`config.mk`:
```
export PLATFORM = asap7
export DESIGN_NAME = timer_arbiter
export DESIGN_NICKNAME = d
export VERILOG_FILES = /design/src/rtl/timer_arbiter.sv
export SDC_FILE = /design/constraint.sdc
export NUM_CORES = 1
export LEC_CHECK = 0
export BUFFER_PORTS_ARGS = -buffer_cell BUFx2_ASAP7_75t_R
export CORE_UTILIZATION = 51
export CORNER = WC
export DETAILED_ROUTE_END_ITERATION = 6
export PLACE_DENSITY = 0.82
export SKIP_LAST_GASP = 1
export SLEW_MARGIN = 20
export SYNTH_ARGS = -nofsm -noshare
export SYNTH_HDL_FRONTEND = slang
export SYNTH_SLANG_ARGS = --single-unit
export TNS_END_PERCENT = 1
```
`constraint.sdc`:
```
# times in ps, capacitances in fF
create_clock -name clk -period 610 [get_ports clk]
set_input_delay 30.5 -clock clk [delete_from_list [all_inputs] [get_ports clk]]
set_output_delay 30.5 -clock clk [all_outputs]
set_load 3 [all_outputs]
```
`src/rtl/timer_arbiter.sv`:
```
`default_nettype none
// ============================================================================
// Module   : timer_arbiter
// Purpose  : Shares one one-shot 64-bit timer among N_CH requesters. Each
//            requester posts a delay; the arbiter grants one request at a time,
//            programs the compare value, starts the timer, waits for done and
//            pulses a per-channel expiry strobe.
// Revision : 1.0 - initial release
// ----------------------------------------------------------------------------
// Ports
//   clk             in   system clock
//   rst             in   synchronous active-high reset
//   req_valid       in   [N_CH]    per-channel request, held until req_accept
//   req_delay       in   [N_CH*W]  flat delays, channel i at [i*W +: W]
//   req_cancel      in   [N_CH]    abort pending / active request
//   req_accept      out  [N_CH]    one-cycle pulse: request latched
//   expire          out  [N_CH]    one-cycle pulse: delay elapsed
//   busy            out            a request is in service
//   active_ch       out  [clog2]   channel in service (valid when busy)
//   tmr_cmp_value   out  [W]       timer compare value
//   tmr_start       out            one-cycle timer start pulse
//   tmr_en          out            timer enable
//   tmr_int_en      out            timer interrupt enable (always 0)
//   tmr_auto_reload out            timer auto reload (always 0, one-shot)
//   tmr_done        in             timer done flag
// Configuration
//   TIMER_ARB_FIXED_PRIO_EN : when defined, arbitration is fixed priority
//                             (lowest index wins) instead of round-robin.
// ============================================================================
module timer_arbiter #(
  parameter int N_CH = 4,
  parameter int W    = 64
) (
  input  logic                      clk,
  input  logic                      rst,
  input  logic [N_CH-1:0]           req_valid,
  input  logic [N_CH*W-1:0]         req_delay,
  input  logic [N_CH-1:0]           req_cancel,
  output logic [N_CH-1:0]           req_accept,
  output logic [N_CH-1:0]           expire,
  output logic                      busy,
  output logic [$clog2(N_CH)-1:0]   active_ch,
  output logic [W-1:0]              tmr_cmp_value,
  output logic                      tmr_start,
  output logic                      tmr_en,
  output logic                      tmr_int_en,
  output logic                      tmr_auto_reload,
  input  logic                      tmr_done
);

  localparam int CH_W = $clog2(N_CH);

  localparam logic [2:0] S_IDLE   = 3'd0;
  localparam logic [2:0] S_LOAD   = 3'd1;
  localparam logic [2:0] S_START  = 3'd2;
  localparam logic [2:0] S_SETTLE = 3'd3;
  localparam logic [2:0] S_WAIT   = 3'd4;
  localparam logic [2:0] S_FIN    = 3'd5;

  logic [2:0]      r_state;
  logic [CH_W-1:0] r_active;
  logic [W-1:0]    r_delay;
  logic [W-1:0]    r_cmp;
  logic            r_busy;
  logic            r_en;
  logic            r_start;
  logic [N_CH-1:0] r_accept;
  logic [N_CH-1:0] r_expire;

  logic [N_CH-1:0] w_elig;
  logic            w_any;
  logic [CH_W-1:0] w_winner;
  logic [N_CH-1:0] w_win_onehot;
  logic [N_CH-1:0] w_act_onehot;
  logic [W-1:0]    w_win_delay;
  logic            w_cancel_act;

  // A cancel on a non-active channel only hides it from this cycle's pick.
  assign w_elig = req_valid & ~req_cancel;
  assign w_any  = |w_elig;

`ifdef TIMER_ARB_FIXED_PRIO_EN
  always_comb begin
    w_winner = '0;
    for (int k = N_CH - 1; k >= 0; k--) begin
      if (w_elig[k]) w_winner = CH_W'(k);
    end
  end
`else
  logic [CH_W-1:0] r_ptr;

  // First pass finds the lowest eligible index (the wrap-around fallback);
  // the second pass overrides it with the lowest eligible index >= r_ptr.
  always_comb begin
    w_winner = '0;
    for (int k = N_CH - 1; k >= 0; k--) begin
      if (w_elig[k]) w_winner = CH_W'(k);
    end
    for (int k = N_CH - 1; k >= 0; k--) begin
      if (w_elig[k] && (CH_W'(k) >= r_ptr)) w_winner = CH_W'(k);
    end
  end

  always_ff @(posedge clk) begin
    if (rst) begin
      r_ptr <= '0;
    end else if ((r_state == S_IDLE) && w_any) begin
      r_ptr <= (w_winner == CH_W'(N_CH - 1)) ? '0 : w_winner + CH_W'(1);
    end
  end
`endif

  always_comb begin
    w_win_onehot = '0;
    w_act_onehot = '0;
    w_win_delay  = '0;
    for (int k = 0; k < N_CH; k++) begin
      w_win_onehot[k] = (CH_W'(k) == w_winner);
      w_act_onehot[k] = (CH_W'(k) == r_active);
      if (CH_W'(k) == w_winner) w_win_delay = req_delay[k*W +: W];
    end
  end

  assign w_cancel_act = |(req_cancel & w_act_onehot);

  always_ff @(posedge clk) begin
    if (rst) begin
      r_state  <= S_IDLE;
      r_active <= '0;
      r_delay  <= '0;
      r_cmp    <= '0;
      r_busy   <= 1'b0;
      r_en     <= 1'b0;
      r_start  <= 1'b0;
      r_accept <= '0;
      r_expire <= '0;
    end else begin
      r_accept <= '0;
      r_expire <= '0;
      r_start  <= 1'b0;
      case (r_state)
        S_IDLE: begin
          if (w_any) begin
            r_accept <= w_win_onehot;
            r_active <= w_winner;
            r_delay  <= w_win_delay;
            r_busy   <= 1'b1;
            r_state  <= S_LOAD;
          end
        end
        S_LOAD: begin
          if (w_cancel_act) begin
            r_en    <= 1'b0;
            r_busy  <= 1'b0;
            r_state <= S_IDLE;
          end else begin
            r_cmp <= r_delay;
            r_en  <= 1'b1;
            // A zero delay has already elapsed; skip the timer entirely.
            if (r_delay == '0) begin
              r_state <= S_FIN;
            end else begin
              r_start <= 1'b1;
              r_state <= S_START;
            end
          end
        end
        S_START, S_SETTLE: begin
          // SETTLE ignores tmr_done, which may still be stale from the last run.
          if (w_cancel_act) begin
            r_en    <= 1'b0;
            r_busy  <= 1'b0;
            r_state <= S_IDLE;
          end else begin
            r_state <= (r_state == S_START) ? S_SETTLE : S_WAIT;
          end
        end
        S_WAIT: begin
          // Cancel wins over a simultaneous done.
          if (w_cancel_act) begin
            r_en    <= 1'b0;
            r_busy  <= 1'b0;
            r_state <= S_IDLE;
          end else if (tmr_done) begin
            r_state <= S_FIN;
          end
        end
        S_FIN: begin
          r_expire <= w_act_onehot;
          r_en     <= 1'b0;
          r_busy   <= 1'b0;
          r_state  <= S_IDLE;
        end
        default: begin
          r_en    <= 1'b0;
          r_busy  <= 1'b0;
          r_state <= S_IDLE;
        end
      endcase
    end
  end

  assign req_accept      = r_accept;
  assign expire          = r_expire;
  assign busy            = r_busy;
  assign active_ch       = r_active;
  assign tmr_cmp_value   = r_cmp;
  assign tmr_start       = r_start;
  assign tmr_en          = r_en;
  assign tmr_int_en      = 1'b0;
  assign tmr_auto_reload = 1'b0;

endmodule
`default_nettype wire
```
# Yosys cells after proc, flatten, opt, wreduce, memory -nomap -nowiden
# Index checks and enable logic that the tools add are counted.
# Widths: inputs -> output; s select.
# totals
reg_bits,146
word_cells,85
# classes
n_addsub,1
magnitude_cmp,3
eq_ne,16
muxes,26
bitwise_logic,8
n_reduce_logical,21
# ops
op,count
$mux 64,4
$logic_not 64->1,1
$mux 3,7
$mux 2,8
$pmux 3 s4,1
$reduce_or 4->1,3
$reduce_and 2->1,5
$and 4x4->4,2
$eq 2x2->1 const A,4
$eq 3x2->1 const B,2
$eq 3x3->1 const B,2
$reduce_or 3->1,2
$reduce_or 6->1,1
$not 1->1,5
$eq 1x2->1 const A,2
$ge 1x2->1 const A,2
$logic_and 1x1->1,4
$logic_not 2->1,2
$mux 1,4
$ne 2x1->1 const B,2
$not 4->4,1
$reduce_or 2->1,2
$eq 3x1->1 const B,1
$logic_not 3->1,1
other kinds (7),7

# Depth between registers and ports, before layout
# Gate-level depths: netlist (run 1).
# logic_depth
ltp_word,14
depth_mapped,12
ltp_nobuf,6

# Worst setup path after synthesis (run 1)
# Ideal clock, no wire load.
# synth_path
kind,flip-flop to flip-flop
start,"register r_active[1], in the netlist active_ch[1]"
end,"register r_cmp[0], in the netlist tmr_cmp_value[0]"
setup_time_ps,27.3
arrival_ps,449.2
t_required_ps,582.7
path_slack_ps,133.5
stages_incl_launch_ff,12
synth_period_minus_slack_ps,476.5
cell_sequence,DFFHQNx1 INVx2 OA211x2 AO21x1 BUFx6f AND3x1 BUFx6f BUFx12f BUFx12f NAND2x1 OA211x2 BUFx3
# synth_via
elab_chain_len,5
elab_cells_between_ends,8
cone_classes,eq/ne (3); bitwise (2); reduce/logical (3)
# synth_rtl
element,line,rtl
from (decl),61,logic [CH_W-1:0] r_active;
from (signal assigned),145,r_active <= w_winner;
$eq 1x2->1 (tied with other cells),119,w_act_onehot[k] = (CH_W'(k) == r_active);
$and 4x4->4 *,124,assign w_cancel_act = |(req_cancel & w_act_onehot);
$reduce_or 4->1 *,124,
$not 1->1 (no source line) *,-,
$reduce_and 2->1 (no source line) *,-,
to (signal assigned),157,r_cmp <= r_delay;
to (decl),63,logic [W-1:0] r_cmp;
# Every way passes the cells marked *; elsewhere a longest branch is shown, timed or not.
# A chain may end at the register's enable or synchronous reset.

# Worst setup path in the final report (run 1)
# layout_path
start,register r_ptr[1]
end,register r_delay[30]
# layout_via
elab_chain_len,10
elab_cells_between_ends,17
cone_classes,order compare (3); eq/ne (3); mux (7); reduce/logical (4)
# layout_rtl
element,line,rtl
from (decl),90,logic [CH_W-1:0] r_ptr;
from (signal assigned),108,r_ptr <= (w_winner == CH_W'(N_CH - 1)) ? '0 : w_winner + CH_W'(1);
$ge 2x2->1,100,if (w_elig[k] && (CH_W'(k) >= r_ptr)) w_winner = CH_W'(k);
$logic_and 1x1->1,100,
$mux 2 (2 in series),100,
$mux 2 *,100,
$logic_not 2->1,120,if (CH_W'(k) == w_winner) w_win_delay = req_delay[k*W +: W];
$mux 64 (3 in series),120,
$mux 64 *,120,
to (signal assigned),146,r_delay <= w_win_delay;
to (decl),62,logic [W-1:0] r_delay;
# Marked as above.

==> run_results.csv, run 1 <==
group,metric,value,unit
detailed_routing,drc,0,
clock_tree,clockBufferDepth,2,
floorplan,die_w,17.2,um
power_and_ir_drop,swShare,0.296,
global_routing,overflow,0,
global_routing,grtUsageTotal,0.118,
synthesis,syn_inst,932,
place,dp.cells,1201,
detailed_routing,wl_m2,999,um
global_routing,grt_max_degree,69,
floorplan,io_pins,346,
critical_path,r2r-start,"r_ptr[1]",
timing,slew_headroom,0.307,
finish,drive_gt1_frac,0.599,
flow_run,cap_violations,0,
detailed_routing,ant_nets,0,
synthesis,synth.distinct_cells,32,
clock_tree,htreeDepth,4,
critical_path,r2r_end,"r_delay[30]",
finish,layout_commonest_cell,"BUFx2",
finish,antennaDiodeCount,0,
place,place_area,131,sq um
power_and_ir_drop,p_comb_frac,0.329,
critical_path,cp.arrival,663,ps
power_and_ir_drop,pwr-share-seq,0.390,
critical_path,reg2regPathDepth,7,
clock_tree,path_clk_slew,24,ps
critical_path,critical_path_class,"reg -> reg",
status,outcome,"finished, final reports clean",
synthesis,synthArstFlopShare,0,
detailed_routing,vias,9913,
finish,fin_cells,1366,
clock_tree,cts_tree,"done",
timing,fmax,1820,MHz
timing,final_max_slew_viol_count,0,
synthesis,synth.area.top_cells,"DFFHQNx1, OA211x2, NAND2x1",
clock_tree,clockRootBuffer,"BUFx4",
critical_path,cp_max_fo,30,
place,gp_congestion,0.595,
hold_path,hold_path_class,"in -> reg",
critical_path,cp_data_required_time,724,ps
detailed_routing,wl_m3,1350,um
power_and_ir_drop,power.switching,0.232,mW
power_and_ir_drop,power.internal,0.552,mW
power_and_ir_drop,p_leak,1760,nW
timing,period_share,0.900,
detailed_routing,routed_via_density,7.26,
clock_tree,clk_latency,124,ps
hold_path,hold_depth,5,
finish,fin_nets,1509,
floorplan,start_util,0.516,
power_and_ir_drop,clkPwrFrac,0.281,
detailed_routing,first_pass_iters,4,
critical_path,start_kind,"flip-flop",
floorplan,num_rows,56,
timing,hold_violations,0,
clock_tree,clock-sinks,146,
global_routing,grt_pass1_wl,4590,um
finish,syn2layout_area_growth,23.4,%
synthesis,yosys.area.top_type,"DFFHQNx1",
place,port_buffers,343,
detailed_routing,drt-initial-drc-count,298,
timing,setup_tns,0,ps
floorplan,core-area,229,sq um
clock_tree,cts-buffers-inserted,17,
timing,period_needed,549,ps
detailed_routing,dr_wl_m4,356,um
synthesis,synth_seq_cells,146,
clock_tree,postCtsSetupBuffers,0,
timing,worstMarginPinSlew,222,ps
timing,setup_violations,0,
synthesis,post_synth.cell_area_avg,0.127,sq um
clock_tree,cts_hold_buffers,132,
floorplan,dieHeight,17.2,um
finish,final_area,146,sq um
finish,mostFrequentLayoutCells,"BUFx2, DFFHQNx1, NAND2x1",
power_and_ir_drop,power_density,5380,mW/mm^2
global_routing,grt_pass1_vias,9452,
timing,fin_worst_skew,8.92,ps
synthesis,netlist_area,118,sq um
hold_path,min_from,"rst",
synthesis,synth_seq_area_share,0.360,
timing,rsz0062_at_grt,"no",
synthesis,synthFlopType,"DFFHQNx1",
detailed_routing,routed_wl,2950,um
clock_tree,cts_resized,0,
synthesis,yosysWarnings,1,
floorplan,dieArea,297,sq um
synthesis,synth_top_area_frac,0.360,
detailed_routing,wl_per_cell,2.16,um
place,dpl.hpwl,2150,um
critical_path,r2r_slack,61,ps
critical_path,end_kind,"flip-flop",
hold_path,hold_path_end,"busy",
power_and_ir_drop,ir_drop,2.90,mV
-- synthesized netlist by cell type (all sizes together), types with 3 or more instances --
master and instances:
AND2 12, AND3 8, AND4 11, AND5 9, AO21 79, AO222 64
AOI21 6, BUF 207, DFFHQN 146, INV 90, NAND2 139, NOR2 4
OA21 6, OA211 132, OR2 3, OR3 3
-- final cells by class --
type / instances / area (sq um)
clock buffers: 24 / 4.72
clock inverters: 7 / 0.919
fillers: 1139 / 83.4
inverters: 90 / 3.99
multi-input cells: 488 / 53.7
flip-flops and latches: 146 / 42.6
well taps: 112 / 3.27
tie cells: 2 / 0.0875
repair buffers: 497 / 36.8
-- worst max-delay path by stage --
stage | startpoint | end | slack [ps] | cells past startpoint
floorplan | active_ch[1] | tmr_cmp_value[0] | 133 | 11
global placement | active_ch[0] | tmr_cmp_value[37] | 106 | 6
detailed placement | active_ch[0] | tmr_cmp_value[39] | 98 | 6
CTS | r_ptr[1] | r_delay[30] | 78 | 7
global route | r_ptr[1] | r_delay[36] | 53 | 8
finish | r_ptr[1] | r_delay[30] | 61 | 7
-- state kept, by name, indices dropped and copies added, names as in the netlist --
name / count
r_state: 3
expire: 4
tmr_en: 1
tmr_cmp_value: 64
active_ch: 2
req_accept: 4
r_delay: 64
r_ptr: 2
busy: 1
tmr_start: 1
-- worst max-delay path, stage by stage, from the launching register on --
cell and delay (ps):
DFFHQNx1 107, INVx1 59, AO21x1 43, OA211x2 55
BUFx2 86, AO222x2 93, OA211x2 51, BUFx2 33
-- kinds of logic after synthesis --
kind of cell | count (synthesis) | synth area share
compound gates | 294 | 0.304
buf+inv | 297 | 0.186
flops | 146 | 0.360
other cells | 1 | 0.000370
simple gates | 194 | 0.150
-- metal layers --
layer,global-route usage,part of all wire,vias up
M7,0,0,-
M6,0,0,0
M5,0.0576,0.083,0
M4,0.0493,0.12,251
M3,0.223,0.46,808
M2,0.252,0.34,5026
M1,-,-,3828
-- power groups by stage --
stage | combinational [mW] | sequential (mW) | clock [mW]
5_1_grt | 0.271 | 0.308 | 0.230
3_3_place_gp | 0.231 | 0.313 | 0
2_1_floorplan | 0.227 | 0.308 | 0
3_5_place_dp | 0.233 | 0.313 | 0
4_1_cts | 0.257 | 0.306 | 0.222
6_report | 0.259 | 0.306 | 0.221
-- stage by stage --
stage / setup slack, ps / util / power, mW / hold WS [ps]
4_1_cts: 78.2 / 0.636 / 0.785 / 0.409
3_5_place_dp: 98.1 / 0.569 / 0.547 / 67.7
5_1_grt: 53.1 / 0.637 / 0.809 / 3.31
2_1_floorplan: 133 / - / 0.535 / 59.5
3_3_place_gp: 106 / 0.569 / 0.544 / 67.1
6_report: 61.1 / 0.637 / 0.786 / 9.20
Power figures use the tool's default switching activity.
==> inputs of run 2 (changes only) <==
--- a/config.mk
+++ b/config.mk
@@ -5,11 +5,12 @@
 export SDC_FILE = /design/constraint.sdc
 export NUM_CORES = 1
 export LEC_CHECK = 0
+export ABC_AREA = 1
 export BUFFER_PORTS_ARGS = -buffer_cell BUFx2_ASAP7_75t_R
-export CORE_UTILIZATION = 51
+export CORE_UTILIZATION = 54
 export CORNER = WC
 export DETAILED_ROUTE_END_ITERATION = 6
-export PLACE_DENSITY = 0.82
+export PLACE_DENSITY = 0.83
 export SKIP_LAST_GASP = 1
 export SLEW_MARGIN = 20
 export SYNTH_ARGS = -nofsm -noshare
==> run 2 against run 1 <==
Setup slack worse by 49 ps. Flip-flop and latch count unchanged. Die area is 16% higher. Via count is 36% higher. First-iteration DRC count is 12% lower. Synthesized cell count increased by 24%. Critical path type unchanged. Largest cell class unchanged. Largest power group is now combinational cells. Highest routed layer unchanged.
==> run_results.csv, run 2 <==
group,metric,value,unit
status,outcome,"finished, final reports clean",
finish,syn2layout_area_growth,36.7,%
critical_path,r2r_end,"r_delay[23]",
hold_path,hold_path_class,"in -> reg",
critical_path,start_kind,"flip-flop",
timing,setup_ws,11.8,ps
floorplan,start_util,0.554,
critical_path,cpMostUsedCell,"BUFx2",
critical_path,crit_cells,13,
critical_path,crit_start,"r_ptr[1]",
power_and_ir_drop,p_leak,2270,nW
detailed_routing,drc,0,
critical_path,reg2regPathDepth,13,
critical_path,cp.arrival,701,ps
floorplan,io_pins,346,
place,dpl.hpwl,2830,um
synthesis,synth_common_cells,"AOI21x1, NAND3x1, DFFHQNx1, AO21x1, INVx1",
flow_run,cap_violations,0,
detailed_routing,routed_wl,4450,um
global_routing,grt_max_degree,75,
critical_path,critical_path_class,"reg -> reg",
timing,slew_headroom,0.226,
synthesis,synthArstFlopShare,0,
floorplan,dieHeight,18.5,um
critical_path,cpLargestDelayFamily,"buffers and inverters",
clock_tree,path_clk_slew,26,ps
critical_path,end_kind,"flip-flop",
floorplan,core-area,267,sq um
detailed_routing,drt-initial-drc-count,262,
place,place_area,170,sq um
detailed_routing,first_pass_iters,6,
timing,rsz0062_at_grt,"yes",
clock_tree,clockRootBuffer,"BUFx4",
place,gp_congestion,0.560,
global_routing,grtUsageTotal,0.152,
finish,ff_latch_area,42.6,sq um
timing,hold_violations,0,
clock_tree,htreeDepth,4,
synthesis,post_synth.cell_area_avg,0.128,sq um
global_routing,grt_pass1_vias,13200,
critical_path,path_buf_inv,5,
finish,fill_cells,1056,
finish,fin_cells,1917,
floorplan,num_rows,60,
critical_path,r2r_slack,12,ps
synthesis,yosysWarnings,1,
synthesis,synth.area.top_cells,"DFFHQNx1, NAND3x1, AOI21x1",
floorplan,dieArea,344,sq um
synthesis,synth_seq_cells,146,
finish,drive_gt1_frac,0.437,
finish,antennaDiodeCount,0,
floorplan,die_w,18.5,um
critical_path,worstSetupEndpoint,"r_delay[23]",
clock_tree,clockBufferDepth,2,
place,dp_slack,63.8,ps
synthesis,syn_inst,1154,
synthesis,yosys.area.top_type,"DFFHQNx1",
finish,fin_nets,2051,
critical_path,max_stage_delay,116,ps
clock_tree,clock-sinks,146,
detailed_routing,wl_per_cell,2.32,um
detailed_routing,vias,13500,
critical_path,cp_data_required_time,713,ps
timing,setup_tns,0,ps
finish,final_area,202,sq um
clock_tree,cts_tree,"done",
timing,hold_slack,1.85,ps
synthesis,synth_seq_area_share,0.288,
finish,layout_commonest_cell,"BUFx2",
synthesis,synth.most_common_cell,"AOI21x1",
critical_path,cp_max_fo,26,
timing,setup_violations,0,
critical_path,worstPathCellList,"INVx2, NAND2x2, NOR2x2, OAI21x1, NAND2x1, BUFx3, NAND3x1, NAND2x1, BUFx2, NOR2x1, BUFx2, AOI21x1, BUFx2",
finish,multi_input_area,89.4,sq um
timing,period_needed,598,ps
synthesis,netlist_area,148,sq um
clock_tree,clk_latency,125,ps
synthesis,synth_top_area_frac,0.288,
global_routing,grt_pass1_wl,6710,um
detailed_routing,ant_nets,0,
place,port_buffers,343,
critical_path,r2r-start,"r_ptr[1]",
power_and_ir_drop,power_density,5200,mW/mm^2
critical_path,cpMaxStageDelayCell,"BUFx3",
timing,fin_worst_skew,9.91,ps
synthesis,synth.distinct_cells,32,
global_routing,overflow,0,
finish,mostFrequentLayoutCells,"BUFx2, AOI21x1, NAND3x1",
clock_tree,cts-buffers-inserted,17,
timing,final_max_slew_viol_count,0,
synthesis,synthFlopType,"DFFHQNx1",
power_and_ir_drop,ir_drop,3.12,mV
timing,period_share,0.981,
timing,worstMarginPinSlew,248,ps
detailed_routing,routed_via_density,7.04,
place,dp.cells,1554,
timing,fmax,1670,MHz
[run 2: cell count changes after synthesis, sizes merged, moves of 28 or more]
| cell | delta |
|---|---|
| NOR3 | +41 |
| AND3 | +32 |
| BUF | -110 |
| OA211 | -131 |
| AO21 | +50 |
| NAND2 | -28 |
| AO222 | -64 |
| AOI21 | +162 |
| INV | +48 |
| NOR2 | +68 |
| NAND3 | +158 |
[run 2: layout make-up]
cell class,count,share of cell area
Sequential cell,146,0.211
Tie cell,2,0.000433
Timing Repair inverter,1,0.000433
Multi-Input combinational cell,772,0.442
Clock buffer,24,0.0291
Clock inverter,8,0.00894
Timing Repair Buffer,706,0.260
Tap cell,120,0.0173
Inverter,138,0.0314
[run 2: kinds of logic after synthesis]
logic type,count (synthesis),share of synthesized area
other,1,0.000296
and+or+nand+nor,454,0.379
AOI/OAI and AO/OA,317,0.224
adders and majority gates,1,0.000887
buffers and inverters,235,0.108
DFF,146,0.288
[run 2: metal layers]
metal | vias up | wire length (um) | GRT usage
M1 | 5097 | - | -
M2 | 6991 | 1330 | 0.308
M3 | 1165 | 2220 | 0.320
M4 | 242 | 612 | 0.0492
M5 | 0 | 289 | 0.0635
M6 | 0 | 0 | 0
M7 | - | 0 | 0
[run 2: how the worst min path moves through the flow]
stage	from	to	slack (ps)	cells after the start
CTS	req_delay[60]	r_delay[60]	-5	5
floorplan	req_delay[202]	r_delay[10]	44	2
detailed placement	req_delay[247]	r_delay[55]	72	3
global route	req_delay[69]	r_delay[5]	0.2	6
global placement	req_delay[155]	r_delay[27]	72	3
finish	req_delay[15]	r_delay[15]	2	6
[run 2: power by group]
group | total (mW) | switching, mW | internal [mW]
logic | 0.444 | 0.248 | 0.194
registers | 0.334 | 0.0360 | 0.297
clock network | 0.274 | 0.103 | 0.171
total | 1.05 | 0.387 | 0.662
[run 2: tightest hold or removal path: stages]
cell and delay (ps):
BUFx2 25, NAND3x1 23, NAND2x1 16, NOR2x1 13, BUFx2 26, AOI21x1 13
[run 2: what timing repair did]
| action | CTS | global route |
|---|---|---|
| setup endpoints to repair | 0 | 26 |
| hold buffers | 318 | 8 |
| endpoints found under the hold margin | 65 | 8 |
| setup buffers | 0 | 4 |
| resized for setup | 0 | 6 |
[run 2: stage by stage]
step | util | power [mW]
2_1_floorplan | - | 0.638
3_3_place_gp | 0.638 | 0.703
3_5_place_dp | 0.638 | 0.706
4_1_cts | 0.753 | 1.04
5_1_grt | 0.758 | 1.08
6_report | 0.758 | 1.05
